--- src/rtl/periph_lsu_if.sv ---
// Core-side request/response and peripheral-bus signals of periph_lsu, bundled for port connection.
interface periph_lsu_if #(
   parameter int ADDR_W = 8
);
   logic              req;
   logic              we_in;
   logic [2:0]        funct3;
   logic [31:0]       addr;
   logic [31:0]       wdata_in;
   logic              ready;
   logic [31:0]       rdata;
   logic              rvalid;
   logic              err;
   logic [ADDR_W-1:0] p_addr;
   logic [3:0]        p_be;
   logic [31:0]       p_wdata;
   logic              p_we;
   logic [31:0]       p_q;

   modport slave (
      input  req, we_in, funct3, addr, wdata_in, p_q,
      output ready, rdata, rvalid, err, p_addr, p_be, p_wdata, p_we
   );

   modport master (
      output req, we_in, funct3, addr, wdata_in, p_q,
      input  ready, rdata, rvalid, err, p_addr, p_be, p_wdata, p_we
   );
endinterface

--- src/rtl/periph_lsu.sv ---
// RV32I load/store front-end onto a synchronous peripheral bus; one request at a time.
// Optional PLSU_ERR_CNT_EN adds a saturating err pulse counter (err_cnt) with synchronous clear (err_clr).
module periph_lsu #(
   parameter logic [31:0] BASE_ADDR = 32'h0000_1000,
   parameter int          ADDR_W    = 8
) (
   input  logic         clk,
   input  logic         rst,
   periph_lsu_if.slave  bus
`ifdef PLSU_ERR_CNT_EN
   ,
   input  logic         err_clr,
   output logic [7:0]   err_cnt
`endif
);

   typedef enum logic [2:0] {
      IDLE  = 3'd0,
      WRITE = 3'd1,
      READ  = 3'd2,
      RESP  = 3'd3,
      ERR   = 3'd4
   } state_t;

   state_t            state_q, state_d;
   logic [ADDR_W-1:0] p_addr_q, p_addr_d;
   logic [3:0]        p_be_q, p_be_d;
   logic [31:0]       p_wdata_q, p_wdata_d;
   logic              p_we_q, p_we_d;
   logic [1:0]        off_q, off_d;
   logic [2:0]        f3_q, f3_d;
   logic [31:0]       rdata_q, rdata_d;

   logic        illegal, out_of_win, misaligned;
   logic [3:0]  req_be;
   logic [31:0] req_wdata;
   logic [7:0]  ld_byte;
   logic [15:0] ld_half;
   logic [31:0] ld_ext;

   always_comb begin
      illegal    = (bus.funct3 == 3'b011) || (bus.funct3 == 3'b110) ||
                   (bus.funct3 == 3'b111) || (bus.we_in && bus.funct3[2]);
      out_of_win = (bus.addr[31:8] != BASE_ADDR[31:8]);
      misaligned = ((bus.funct3[1:0] == 2'b01) && bus.addr[0]) ||
                   ((bus.funct3[1:0] == 2'b10) && (bus.addr[1:0] != 2'b00));
   end

   // Byte enables and lane-replicated write data for the requested size.
   always_comb begin
      req_be    = 4'b1111;
      req_wdata = bus.wdata_in;
      case (bus.funct3[1:0])
         2'b00: begin
            req_be    = 4'b0001 << bus.addr[1:0];
            req_wdata = {4{bus.wdata_in[7:0]}};
         end
         2'b01: begin
            req_be    = 4'b0011 << {bus.addr[1], 1'b0};
            req_wdata = {2{bus.wdata_in[15:0]}};
         end
         default: begin
            req_be    = 4'b1111;
            req_wdata = bus.wdata_in;
         end
      endcase
   end

   always_comb begin
      ld_byte = bus.p_q[7:0];
      case (off_q)
         2'd0:    ld_byte = bus.p_q[7:0];
         2'd1:    ld_byte = bus.p_q[15:8];
         2'd2:    ld_byte = bus.p_q[23:16];
         default: ld_byte = bus.p_q[31:24];
      endcase
      ld_half = off_q[1] ? bus.p_q[31:16] : bus.p_q[15:0];
      case (f3_q)
         3'b000:  ld_ext = {{24{ld_byte[7]}}, ld_byte};
         3'b100:  ld_ext = {24'd0, ld_byte};
         3'b001:  ld_ext = {{16{ld_half[15]}}, ld_half};
         3'b101:  ld_ext = {16'd0, ld_half};
         default: ld_ext = bus.p_q;
      endcase
   end

   always_comb begin
      state_d   = state_q;
      p_addr_d  = p_addr_q;
      p_be_d    = 4'd0;
      p_wdata_d = 32'd0;
      p_we_d    = 1'b0;
      off_d     = off_q;
      f3_d      = f3_q;
      rdata_d   = rdata_q;
      case (state_q)
         IDLE: begin
            if (bus.req) begin
               if (illegal || out_of_win || misaligned) begin
                  state_d = ERR;
               end else begin
                  state_d   = bus.we_in ? WRITE : READ;
                  p_addr_d  = ADDR_W'({bus.addr[7:2], 2'b00});
                  p_be_d    = req_be;
                  p_wdata_d = req_wdata;
                  p_we_d    = bus.we_in;
                  off_d     = bus.addr[1:0];
                  f3_d      = bus.funct3;
               end
            end
         end
         WRITE:   state_d = IDLE;
         READ:    state_d = RESP;
         RESP: begin
            state_d = IDLE;
            rdata_d = ld_ext;
         end
         ERR:     state_d = IDLE;
         default: state_d = IDLE;
      endcase
   end

   always_ff @(posedge clk or posedge rst) begin
      if (rst) begin
         state_q   <= IDLE;
         p_addr_q  <= '0;
         p_be_q    <= 4'd0;
         p_wdata_q <= 32'd0;
         p_we_q    <= 1'b0;
         off_q     <= 2'd0;
         f3_q      <= 3'd0;
         rdata_q   <= 32'd0;
      end else begin
         state_q   <= state_d;
         p_addr_q  <= p_addr_d;
         p_be_q    <= p_be_d;
         p_wdata_q <= p_wdata_d;
         p_we_q    <= p_we_d;
         off_q     <= off_d;
         f3_q      <= f3_d;
         rdata_q   <= rdata_d;
      end
   end

   // p_q is only valid during RESP, so rdata bypasses the holding register there.
   assign bus.rdata   = (state_q == RESP) ? ld_ext : rdata_q;
   assign bus.rvalid  = (state_q == RESP);
   assign bus.err     = (state_q == ERR);
   assign bus.ready   = (state_q == IDLE);
   assign bus.p_addr  = p_addr_q;
   assign bus.p_be    = p_be_q;
   assign bus.p_wdata = p_wdata_q;
   assign bus.p_we    = p_we_q;

`ifdef PLSU_ERR_CNT_EN
   logic [7:0] err_cnt_q, err_cnt_d;

   always_comb begin
      err_cnt_d = err_cnt_q;
      if (err_clr) begin
         err_cnt_d = 8'd0;
      end else if ((state_q == ERR) && (err_cnt_q != 8'hFF)) begin
         err_cnt_d = err_cnt_q + 8'd1;
      end
   end

   always_ff @(posedge clk or posedge rst) begin
      if (rst) begin
         err_cnt_q <= 8'd0;
      end else begin
         err_cnt_q <= err_cnt_d;
      end
   end

   assign err_cnt = err_cnt_q;
`else
   // Counter-free build: err pulses are not tallied.
`endif

endmodule

--- src/flat_wrapper.sv ---
// flat-port wrapper written by rule: the top's interface ports become plain ports
module periph_lsu_flat 
#(
   parameter logic [31:0] BASE_ADDR = 32'h0000_1000,
   parameter int          ADDR_W    = 8
)
  (clk, rst, bus_req, bus_we_in, bus_funct3, bus_addr, bus_wdata_in, bus_p_q, bus_ready, bus_rdata, bus_rvalid, bus_err, bus_p_addr, bus_p_be, bus_p_wdata, bus_p_we);
  periph_lsu_if #(.ADDR_W(ADDR_W)) bus_i ();
  input  logic clk;
  input  logic rst;
  input wire logic [$bits(bus_i.req)-1:0] bus_req;
  input wire logic [$bits(bus_i.we_in)-1:0] bus_we_in;
  input wire logic [$bits(bus_i.funct3)-1:0] bus_funct3;
  input wire logic [$bits(bus_i.addr)-1:0] bus_addr;
  input wire logic [$bits(bus_i.wdata_in)-1:0] bus_wdata_in;
  input wire logic [$bits(bus_i.p_q)-1:0] bus_p_q;
  output wire logic [$bits(bus_i.ready)-1:0] bus_ready;
  output wire logic [$bits(bus_i.rdata)-1:0] bus_rdata;
  output wire logic [$bits(bus_i.rvalid)-1:0] bus_rvalid;
  output wire logic [$bits(bus_i.err)-1:0] bus_err;
  output wire logic [$bits(bus_i.p_addr)-1:0] bus_p_addr;
  output wire logic [$bits(bus_i.p_be)-1:0] bus_p_be;
  output wire logic [$bits(bus_i.p_wdata)-1:0] bus_p_wdata;
  output wire logic [$bits(bus_i.p_we)-1:0] bus_p_we;
  assign bus_i.req = bus_req;
  assign bus_i.we_in = bus_we_in;
  assign bus_i.funct3 = bus_funct3;
  assign bus_i.addr = bus_addr;
  assign bus_i.wdata_in = bus_wdata_in;
  assign bus_i.p_q = bus_p_q;
  assign bus_ready = bus_i.ready;
  assign bus_rdata = bus_i.rdata;
  assign bus_rvalid = bus_i.rvalid;
  assign bus_err = bus_i.err;
  assign bus_p_addr = bus_i.p_addr;
  assign bus_p_be = bus_i.p_be;
  assign bus_p_wdata = bus_i.p_wdata;
  assign bus_p_we = bus_i.p_we;
  periph_lsu #(.BASE_ADDR(BASE_ADDR), .ADDR_W(ADDR_W)) u_core (.clk(clk), .rst(rst), .bus(bus_i));
endmodule
--- config.mk ---
export PLATFORM = ihp-sg13g2
export DESIGN_NAME = periph_lsu_flat
export DESIGN_NICKNAME = d
export VERILOG_FILES = /design/src/rtl/periph_lsu_if.sv /design/src/rtl/periph_lsu.sv /design/src/flat_wrapper.sv
export SDC_FILE = /design/constraint.sdc
export NUM_CORES = 1
export LEC_CHECK = 0
export BUFFER_PORTS_ARGS = -buffer_cell sg13g2_buf_2
export CAP_MARGIN = 20
export CORE_MARGIN = 17
export CORE_UTILIZATION = 43
export CTS_CLUSTER_DIAMETER = 60
export CTS_CLUSTER_SIZE = 7
export DETAILED_ROUTE_END_ITERATION = 8
export PLACE_DENSITY = 0.68
export SETUP_SLACK_MARGIN = 0.1
export SLEW_MARGIN = 20
export SYNTH_ARGS = -nofsm -noshare
export SYNTH_HDL_FRONTEND = slang
export SYNTH_SLANG_ARGS = --single-unit
--- constraint.sdc ---
create_clock -name clk -period 5.04 [get_ports clk]
set_clock_uncertainty 0.2 [all_clocks]
set_input_delay 1.008 -clock clk [delete_from_list [all_inputs] [get_ports clk]]
set_output_delay 1.008 -clock clk [all_outputs]
set_load 0.01 [all_outputs]
### Yosys cells after proc, flatten, opt, wreduce, memory -nomap -nowiden

Cells that the tools add are included.

* eq/ne operators: 15
* shifts and indexed selects: 2
* muxes and demuxes: 19
* bitwise logic cells: 1
* reductions and logical operators: 15

Operator list (number)
* $mux 32: 4
* $pmux 32 s4: 1
* $pmux 32 s2: 1
* $ne 24x5->1 const B: 1
* $pmux 8 s3: 1
* $mux 16: 1
* $eq 3x3->1 const B: 5
* $mux 4: 3
* $eq 3x2->1 const B: 3
* $pmux 4 s2: 1
* $logic_not 3->1: 2
* $logic_or 1x1->1: 6
* $mux 3: 2
* $pmux 3 s2: 1
* $eq 2x1->1 const B: 2
* $eq 2x2->1 const B: 2
* $logic_not 2->1: 2
* $shl 1x2->4 const A: 1
* $shl 2x2->4 const A: 1
* $eq 3x1->1 const B: 1
* $logic_and 1x1->1: 3
* $mux 1: 3
* $reduce_and 3->1: 1
* $mux 2: 1
* 3 further kinds: 3

* register bits: 83
* bits of input ports: 103
* output and inout bits: 80
* logic and storage cells: 60

### Depth between registers and ports, before layout

Gate-level depths: netlist (run 1).

* word-level depth: 9
* gate-level depth with buffers: 8
* depth with buffers taken out: 5

### Least setup slack after synthesis (run 1)

Ideal clock, no wire load.

* path kind: input -> output
* from: input port bus_p_q[31]
* to: output port bus_rdata[21]
* data arrival time: 1772 ps
* data required time: 3832 ps
* setup slack: 2060 ps
* stages: 6
* buffers on the path: 2
* cells stage by stage: mux4_1 -> and2_1 -> o21ai_1 -> buf_1 -> buf_1 -> nand3_1

* word-level cells in the longest chain between the ends: 3
* elaborated cells between the ends (all ways): 4
* those cells by class: mux (4)

Ends and longest elaborated chain
* start, declared: RTL line flat_wrapper.sv:16 `input wire logic [$bits(bus_i.p_q)-1:0] bus_p_q;`
* $pmux 8 s3 / $mux 16 (equally long branches): RTL line periph_lsu.sv:71, periph_lsu.sv:77
* $pmux 32 s4 (*): RTL line periph_lsu.sv:78 `case (f3_q)`
* $mux 32 (*): RTL line periph_lsu.sv:146 `assign bus.rdata = (state_q == RESP) ? ld_ext : rdata_q;`
* end, declared: RTL line flat_wrapper.sv:18 `output wire logic [$bits(bus_i.rdata)-1:0] bus_rdata;`

Mark *: on every way between the ends. The rest lies on a longest branch, timed or not.

### Worst setup path in the final report (run 1)

* from: input port bus_p_q[31]
* to: output port bus_rdata[18]

The elaborated chain is that of the path after synthesis.

==> metrics.txt, run 1 <==
Startpoint Class input pin; Row Count 34; Power per Cell Area 149 nW/um^2; Root Driver buf_4; Layout area overhead 29.2%; critical path class input pin to output pin; drt wl/cell 28.9 um; vias in the first global route 3,925; share of the clock period used by the worst path 68.6%; RR Startpoint u_core.state_q[0]$_DFFE_PP0P_; die area 27,300 um^2; largest net degree at the start of global routing 17; Worst Path Arrival 2250 ps; #FFs+latches synth 83; max cap viols 0; CP Data Required Time 3830 ps; Synth Cell Area 7400 um^2; min cycle time layout 3460 ps; Worst Setup SP bus_p_q[31]; Worst-path clk slew 30 ps; HPWL Detailed 15,500 um; clk buf depth 2; status finished with violations; Max Slew Vio Count 0; maximum vdd drop 0.00194 V; Mapped Cells 427; htree depth 4; hold path depth 2; worst rel slew slack 76.5%; max-fanout violation count 1; GRT overflow 0; final worst slack 1580 ps; Chip Width 165 um; Crit. End Element output pin; Reg2Reg Depth 5; gr usage total 9.30%; hold_sp u_core.rdata_q[7]$_DFF_PP0_; TritonRoute pass-1 iters 4; final setup fails 0; Post-CTS Setup Repair Bufs 0; Hold EP u_core.rdata_q[7]$_DFF_PP0_; initial antenna violation count 0; synth warn 1; Distinct cells, synth 33; DR iter-0 viols 288; initial core utilization 44.1%; Die Ht 165 um; fraction of layout cells with a size suffix above 1 32.2%; Highest Clock Rate 289 MHz; I/O Pins 183; Worst-Skew Late Latency 330 ps; Leak 504 nW; setup_tns 0 ps; nets 748; Tap Cells 0; CTS Sinks 83; Hold Worst Slack 97.0 ps; final instance area 9560 um^2; Worst Max-Slew Pin Slew 588 ps; drt drc 0; pre-CTS setup slack 1650 ps; CTS tree done; fillers 953; placed cell areas 9100 um^2; most frequent cells in the layout buf_2, dfrbpq_1, buf_1; R2R setup slack 3260 ps; post-detailed-route count of antenna-violating nets 0; number of I/O port buffers 180; global-route wire length before repair 27,800 um; Vias 3,792; post-layout util 57.0%; final number of hold-violating endpoints 0; post-DR vias/cell 5.78; CTS hold repair buffers 0; PostCTS Resize Cnt 0; antenna cells 0; failing checks max-fanout violations; RSZ-0062 raised after global routing false; Seq/Total Area, Yosys 55.0%; TritonCTS Buffers 17; most common cell after layout, fill and taps aside buf_2; Core Footprint 16,800 um^2; RR Endpoint u_core.bus.p_wdata[30]$_DFF_PP0_; Total Wirelength 18,900 um; global placer's final weighted congestion 0.608; critical path peak fanout 8; ys flop type dfrbpq_1; min-delay worst type flop to flop; syn avg cell area 17.3 um^2
## state kept, by name, summed over array words and instances, names as in the netlist
register	cells
u_core.rdata_q	32
u_core.bus.p_be	4
u_core.state_q	3
u_core.bus.p_we	1
u_core.off_q	2
u_core.bus.p_addr	6
u_core.bus.p_wdata	32
u_core.f3_q	3
## final cells by class
| type | instances | area [um^2] | share of cell area, % |
|---|---|---|---|
| repair buffers | 228 | 1980 | 20.7 |
| multi-input cells | 289 | 2900 | 30.4 |
| clock buffers | 17 | 392 | 4.10 |
| flip-flops and latches | 83 | 4070 | 42.5 |
| clock inverters | 13 | 70.8 | 0.740 |
| tie cells | 2 | 14.5 | 0.152 |
| inverters | 24 | 131 | 1.37 |
## critical path: stages
cell and delay, ps:
buf_2 80, mux4_1 190, and2_1 90, o21ai_1 240
buf_1 190, buf_1 180, nand3_1 140, buf_2 120
## how the worst max path moves through the flow
stage | endpoint | cells past startpoint
4_1_cts | bus_rdata[16] | 8
3_3_place_gp | bus_rdata[31] | 8
6_report | bus_rdata[18] | 8
3_5_place_dp | bus_rdata[18] | 8
2_1_floorplan | bus_rdata[21] | 6
5_1_grt | bus_rdata[16] | 8
## power by group
part | total (W) | internal, W | switching [W]
Sequential | 0.000896 | 0.000894 | 0.00000233
Clock | 0.000428 | 0.000247 | 0.000180
Combinational | 0.0000979 | 0.0000456 | 0.0000522
## per-layer routing
metal   global-route usage [%]  up-vias  wire, um
Metal1                       -     1980         -
Metal2                    22.3     1736      9640
Metal3                    15.5       74      8990
Metal4                  0.0508        2       293
Metal5                       0        -         2
## synthesized netlist by cell type, types with 2 or more instances
master / count / area share [%]
nand4_1: 2 / 0.29
nor2_1: 12 / 1.2
dfrbpq_1: 83 / 55
nand2b_1: 26 / 3.2
nand2_1: 44 / 4.3
or3_1: 7 / 1.2
a21oi_2: 2 / 0.39
or4_1: 2 / 0.39
buf_4: 2 / 0.39
nor2_2: 9 / 1.3
a21o_1: 7 / 1.2
or2_1: 2 / 0.25
buf_1: 25 / 2.5
nor2b_1: 3 / 0.37
a22oi_1: 23 / 3.4
nor3_1: 12 / 1.5
inv_1: 24 / 1.8
nor4_2: 3 / 0.88
o21ai_1: 14 / 1.7
nand3_1: 34 / 4.2
and2_1: 20 / 2.5
mux2_1: 18 / 4.4
a21oi_1: 43 / 5.3
## cell families after synthesis
kind of cell,after synthesis,synth area share (%)
compound gates,90,12.2
other cells,1,0.0981
flops,83,55.0
mux,19,4.93
buf+inv,54,5.67
simple gates,180,22.2
## per-stage QoR
step	total power [W]	cells
after floorplan	0.000948	428
after global placement	0.00100	626
after detailed placement	0.00100	626
after CTS	0.00143	656
after global routing	0.00147	656
final	0.00142	656
Note: power is estimated with default switching activity, not from simulation.
==> run 2: changes to the inputs <==
clock period = 3.3 ns   (was 5.04 ns; I/O delays follow)
==> run 2 against run 1 <==
  * The run still ends with max-fanout violations unresolved
  * Global-route usage hardly changed
  * Total power is 52% higher
  * Worst hold slack better by 4.7 ps
  * Largest cell class unchanged
  * First-iteration DRC count is 22% lower
  * Combinational power is 53% higher
  * Sequential power is 53% higher
  * Clock-buffer cell count stayed put
==> metrics.txt, run 2 (same netlist as run 1, synthesis figures left out) <==
global placer's final weighted congestion 0.618 (+1.7%); Sequential Power Share 63.1% (about the same); gr usage total 9.29% (about the same); setup_tns 0 ps (unchanged); Vias 3,755 (-0.98%); CTS Sinks 83 (unchanged); max cap viols 0 (unchanged); fraction of layout cells with a size suffix above 1 32.2% (unchanged); CP most frequent cell buf_2; min cycle time layout 2740 ps; CTS tree done; post-detailed-route count of antenna-violating nets 0 (unchanged); failing checks max-fanout violations; hold_sp u_core.rdata_q[7]$_DFF_PP0_; final worst slack 555 ps (-1030 ps); Switching Power 0.000356 W (+52%); Leak 512 nW (+1.6%); slowest CP cell o21ai_1; drt drc 0 (unchanged); TritonCTS Buffers 17 (unchanged); Startpoint Class input pin; Power per Cell Area 227 nW/um^2 (+52%); most common cell after layout, fill and taps aside buf_2; CTS hold repair buffers 0 (unchanged); Total Wirelength 18,700 um (-0.96%); Max Slew Vio Count 0 (unchanged); Worst Max-Slew Pin Slew 517 ps (-71.1 ps); status finished with violations; Tap Cells 0 (unchanged); I/O Pins 183 (unchanged); most frequent cells in the layout buf_2, dfrbpq_1, buf_1; RSZ-0062 raised after global routing false; PostCTS Resize Cnt 0 (unchanged); GRT overflow 0 (unchanged); worst rel slew slack 79.4% (+2.8 points); number of I/O port buffers 180 (unchanged); largest net degree at the start of global routing 17 (unchanged); HPWL Detailed 15,500 um (+0.21%); final setup fails 0 (unchanged); pre-CTS setup slack 578 ps (-1070 ps); die area 27,300 um^2 (unchanged); DR iter-0 viols 224 (-22%); Chip Width 165 um (unchanged); Switching Fraction 16.4% (-0.096 points); antenna cells 0 (unchanged); Post-CTS Setup Repair Bufs 0 (unchanged); Int Pwr 0.00181 W (+53%); Worst-Skew Late Latency 330 ps (about the same); TritonRoute pass-1 iters 4 (unchanged); critical path peak fanout 8 (unchanged); non-filler instance count after layout 656 (unchanged); CP Data Required Time 2440 ps (-1390 ps); critical path class input pin to output pin; initial antenna violation count 0 (unchanged); final instance area 9560 um^2 (unchanged); Worst Setup SP bus_p_q[31]; Worst Path Arrival 1880 ps (-370 ps); drt wl/cell 28.6 um (-0.96%); final number of hold-violating endpoints 0 (unchanged); post-DR vias/cell 5.72 (-0.98%); Core Footprint 16,800 um^2 (unchanged); Layout area overhead 29.2% (unchanged); clk buf depth 2 (unchanged); placed cell areas 9100 um^2 (unchanged); RR Startpoint u_core.f3_q[1]$_DFFE_PP0P_; Root Driver buf_4; post-layout util 57.0% (unchanged); CP Cell Sequence buf_2 > mux4_1 > and2_1 > o21ai_1 > buf_1 > nand3_1 > buf_2; placed instance count 626 (unchanged); max-fanout violation count 1 (unchanged); initial core utilization 44.1% (unchanged); htree depth 4 (unchanged); nets 748 (unchanged); clock power share 30.0% (about the same); Highest Clock Rate 364 MHz; maximum vdd drop 0.00334 V (+72%); min-delay worst type flop to flop; Crit. End Element output pin; combinational share of power 6.9% (about the same); Worst path max stage delay 330 ps (+90 ps); vias in the first global route 4,129 (+5.2%); Die Ht 165 um (unchanged); Row Count 34 (unchanged); Worst-path clk slew 30 ps (about the same); share of the clock period used by the worst path 83.2%; global-route wire length before repair 28,200 um (+1.1%)
==> run 2: cell counts in the layout (fill, tap and decap cells not counted) <==
Identical to the previous run, type by type.
==> run 2: per-layer routing <==
metal	GRT usage, %	up-vias	wire length, um
Metal1	-	1976	-
Metal2	22.0	1718	9430
Metal3	15.8	61	8970
Metal4	0.0508	0	348
Metal5	0	-	0
==> run 2: metrics by stage <==
stage	hold slack [ps]	total power, W
2_1_floorplan	97.4	0.00145
5_1_grt	124	0.00224
6_report	102	0.00217
4_1_cts	109	0.00218
3_3_place_gp	87.2	0.00153
3_5_place_dp	97.5	0.00153
==> run 2: cell type report <==
| cell class | instances | area, um^2 |
|---|---|---|
| clock buffer | 17 | 392 |
| clock inverter | 13 | 70.8 |
| fill | 909 | 7220 |
| inverter | 24 | 131 |
| multi-input combinational | 289 | 2900 |
| sequential | 83 | 4070 |
| tie | 2 | 14.5 |
| timing repair buffer | 228 | 1980 |
==> run 2: power by group through the flow <==
stage	clock network (W)	logic, W	registers [W]
3_5_place_dp	0	0.000149	0.00138
6_report	0.000649	0.000150	0.00137
4_1_cts	0.000662	0.000150	0.00137
2_1_floorplan	0	0.0000634	0.00138
3_3_place_gp	0	0.000145	0.00138
5_1_grt	0.000704	0.000165	0.00137
==> run 2: critical path: cells and delay by family <==
| family | cells | cell delay (ps) |
|---|---|---|
| buffers and inverters | 3 | 450 |
| AO/OA/AOI/OAI | 1 | 330 |
| AND/OR/NAND/NOR | 2 | 260 |
| multiplexers | 1 | 200 |
==> run 2: final timing paths <==
path | end | slack, ps | cells past startpoint
max | bus_rdata[28] | 560 | 7
min | u_core.rdata_q[7]$_DFF_PP0_ | 100 | 2
max reg2reg | u_core.rdata_q[6]$_DFF_PP0_ | 1580 | 8
min reg2reg | u_core.rdata_q[7]$_DFF_PP0_ | 100 | 2
max in group asynchronous | u_core.bus.p_wdata[17]$_DFF_PP0_ | 1670 | 5
min in group asynchronous | u_core.bus.p_wdata[26]$_DFF_PP0_ | 520 | 2
==> run 3: changes to the inputs <==
clock period = 2.85 ns   (was 3.3 ns; I/O delays follow)
==> run 3 against run 2 <==
  * Via count is 0.59% lower
  * Largest cell class unchanged
  * Critical endpoint is now bus_rdata[16]
  * Worst hold slack worse by 7.6 ps
  * The run still ends with max-fanout violations unresolved
  * Critical path depth is 1 lower
  * Worst setup slack worse by 210 ps
  * First-iteration DRC count is 7.6% higher
  * Cell count is 0.30% higher
  * Non-clock buffer count is 2 higher
  * Sequential share of layout area is 0.065 points lower
  * Register-to-register slack worse by 360 ps
  * Combinational power is 15% higher
==> metrics.txt, run 3 (same netlist as run 1, synthesis figures left out) <==
Metal2 WL 9680 um (+2.7%); share of the clock period used by the worst path 87.8%; initial core utilization 44.1% (unchanged); max-fanout violation count 1 (unchanged); global-route wire length before repair 28,000 um (-0.41%); DR iter-0 viols 241 (+7.6%); final setup fails 0 (unchanged); fraction of layout cells with a size suffix above 1 32.1% (-0.098 points); min cycle time layout 2500 ps; area of the multi-input gates 2900 um^2 (unchanged); most frequent cells in the layout buf_2, dfrbpq_1, buf_1; Worst-path clk slew 40 ps (about the same); max cap viols 0 (unchanged); Global Route Metal3 Usage 16.0% (+0.21 points); Vias 3,733 (-0.59%); clk buf depth 2 (unchanged); critical path peak fanout 7 (-1); number of I/O port buffers 180 (unchanged); CTS tree done; HPWL Detailed 15,500 um (-0.27%); Startpoint Class flop; most common cell after layout, fill and taps aside buf_2; Total Wirelength 18,800 um (+0.36%); fillers 963 (+5.9%); drt wl/cell 28.6 um (about the same); TritonRoute pass-1 iters 4 (unchanged); vias in the first global route 4,140 (+0.27%); TritonCTS Buffers 17 (unchanged); RSZ-0062 raised after global routing false; PostCTS Resize Cnt 0 (unchanged); post-detailed-route count of antenna-violating nets 0 (unchanged); gr busiest metal Metal2; hold_sp u_core.rdata_q[7]$_DFF_PP0_; global placer's final weighted congestion 0.614 (-0.78%); Worst Path Arrival 1730 ps (-150 ps); FF+latch area 4070 um^2 (unchanged); min-delay worst type flop to flop; Tap Cells 0 (unchanged); Crit. End Element output pin; failing checks max-fanout violations; post-DR vias/cell 5.67 (-0.89%); R2R setup slack 1220 ps (-360 ps); Leak 501 nW (-2.2%); gr usage total 9.27% (-0.018 points); die area 27,300 um^2 (unchanged); critical path class flop to output pin; Max Slew Vio Count 0 (unchanged); Row Count 34 (unchanged); WL Metal4 162 um (-53%); initial antenna violation count 0 (unchanged); Worst Max-Slew Pin Slew 399 ps (-119 ps); antenna cells 0 (unchanged); final instance area 9570 um^2 (+0.15%); Metal4 Use GR 0% (-0.051 points); Worst-Skew Late Latency 330 ps (about the same); CTS Sinks 83 (unchanged); placed cell areas 9110 um^2 (+0.16%); Chip Width 165 um (unchanged); Post-CTS Setup Repair Bufs 0 (unchanged); GRT overflow 0 (unchanged); GR Util Metal2 21.7% (-0.30 points); setup_tns 0 ps (unchanged); RR Endpoint u_core.rdata_q[16]$_DFF_PP0_; maximum vdd drop 0.00582 V (+75%); htree depth 4 (unchanged); DR WL Metal3 8970 um (about the same); Root Driver buf_4; CP Data Required Time 2080 ps (-360 ps); Reg2Reg Depth 5 (-3); largest net degree at the start of global routing 17 (unchanged); Highest Clock Rate 400 MHz; Layout area overhead 29.4%; drt drc 0 (unchanged); final number of hold-violating endpoints 0 (unchanged); I/O Pins 183 (unchanged); status finished with violations; Core Footprint 16,800 um^2 (unchanged); Die Ht 165 um (unchanged); nets 750 (+0.27%); Hold EP u_core.rdata_q[7]$_DFF_PP0_; RR Startpoint u_core.off_q[1]$_DFFE_PP0P_; CTS hold repair buffers 0 (unchanged); hold path depth 2 (unchanged); worst rel slew slack 84.1% (+4.7 points); Power per Cell Area 263 nW/um^2 (+16%)
[run 3: cell types whose count changed in the layout (fill, tap and decap cells not counted), sizes merged]
cell	before	now
buf	245	247
[run 3: how the worst max path moves through the flow]
stage,depth (start not counted),to,from
3_5_place_dp,7,bus_rdata[16],bus_p_q[31]
5_1_grt,6,bus_rdata[16],u_core.off_q[1]$_DFFE_PP0P_
6_report,6,bus_rdata[16],u_core.off_q[1]$_DFFE_PP0P_
3_3_place_gp,7,bus_rdata[16],bus_p_q[31]
4_1_cts,6,bus_rdata[16],u_core.off_q[1]$_DFFE_PP0P_
2_1_floorplan,1,u_core.bus.p_addr[2]$_DFFE_PP0P_,rst
[run 3: power breakdown]
| group | internal [W] | switching [W] |
|---|---|---|
| sequential | 0.00158 | 0.00000403 |
| clock | 0.000437 | 0.000322 |
| combinational | 0.0000805 | 0.0000924 |
[run 3: worst max-delay path, stage by stage, from the launching register on]
cell	delay, ps
dfrbpq_1	250
mux4_1	260
and2_1	90
o21ai_1	330
buf_1	210
nand3_1	130
buf_2	120
[run 3: metrics by stage]
| step | power, W | hold slack (ps) | utilization, % | instances | setup WS, ps |
|---|---|---|---|---|---|
| 2_1_floorplan | 0.00168 | 97.4 | - | 428 | 434 |
| 5_1_grt | 0.00260 | 121 | 57.1 | 658 | 175 |
| 3_3_place_gp | 0.00177 | 87.6 | 54.3 | 628 | 409 |
| 6_report | 0.00252 | 94.1 | 57.1 | 658 | 349 |
| 4_1_cts | 0.00253 | 101 | 57.1 | 658 | 334 |
| 3_5_place_dp | 0.00177 | 90.5 | 54.3 | 628 | 363 |
[run 3: layer usage]
metal / vias up / part of all wire, %
Metal4: 0 / 0.86
Metal2: 1708 / 51
Metal5: - / 0
Metal1: 1986 / -
Metal3: 39 / 48
[run 3: final cells by class]
cell class	instances	share of cell area (%)
Clock buffer	17	4.09
Inverter	24	1.36
Sequential cell	83	42.5
Timing Repair Buffer	230	20.8
Tie cell	2	0.152
Multi-Input combinational cell	289	30.3
Clock inverter	13	0.739
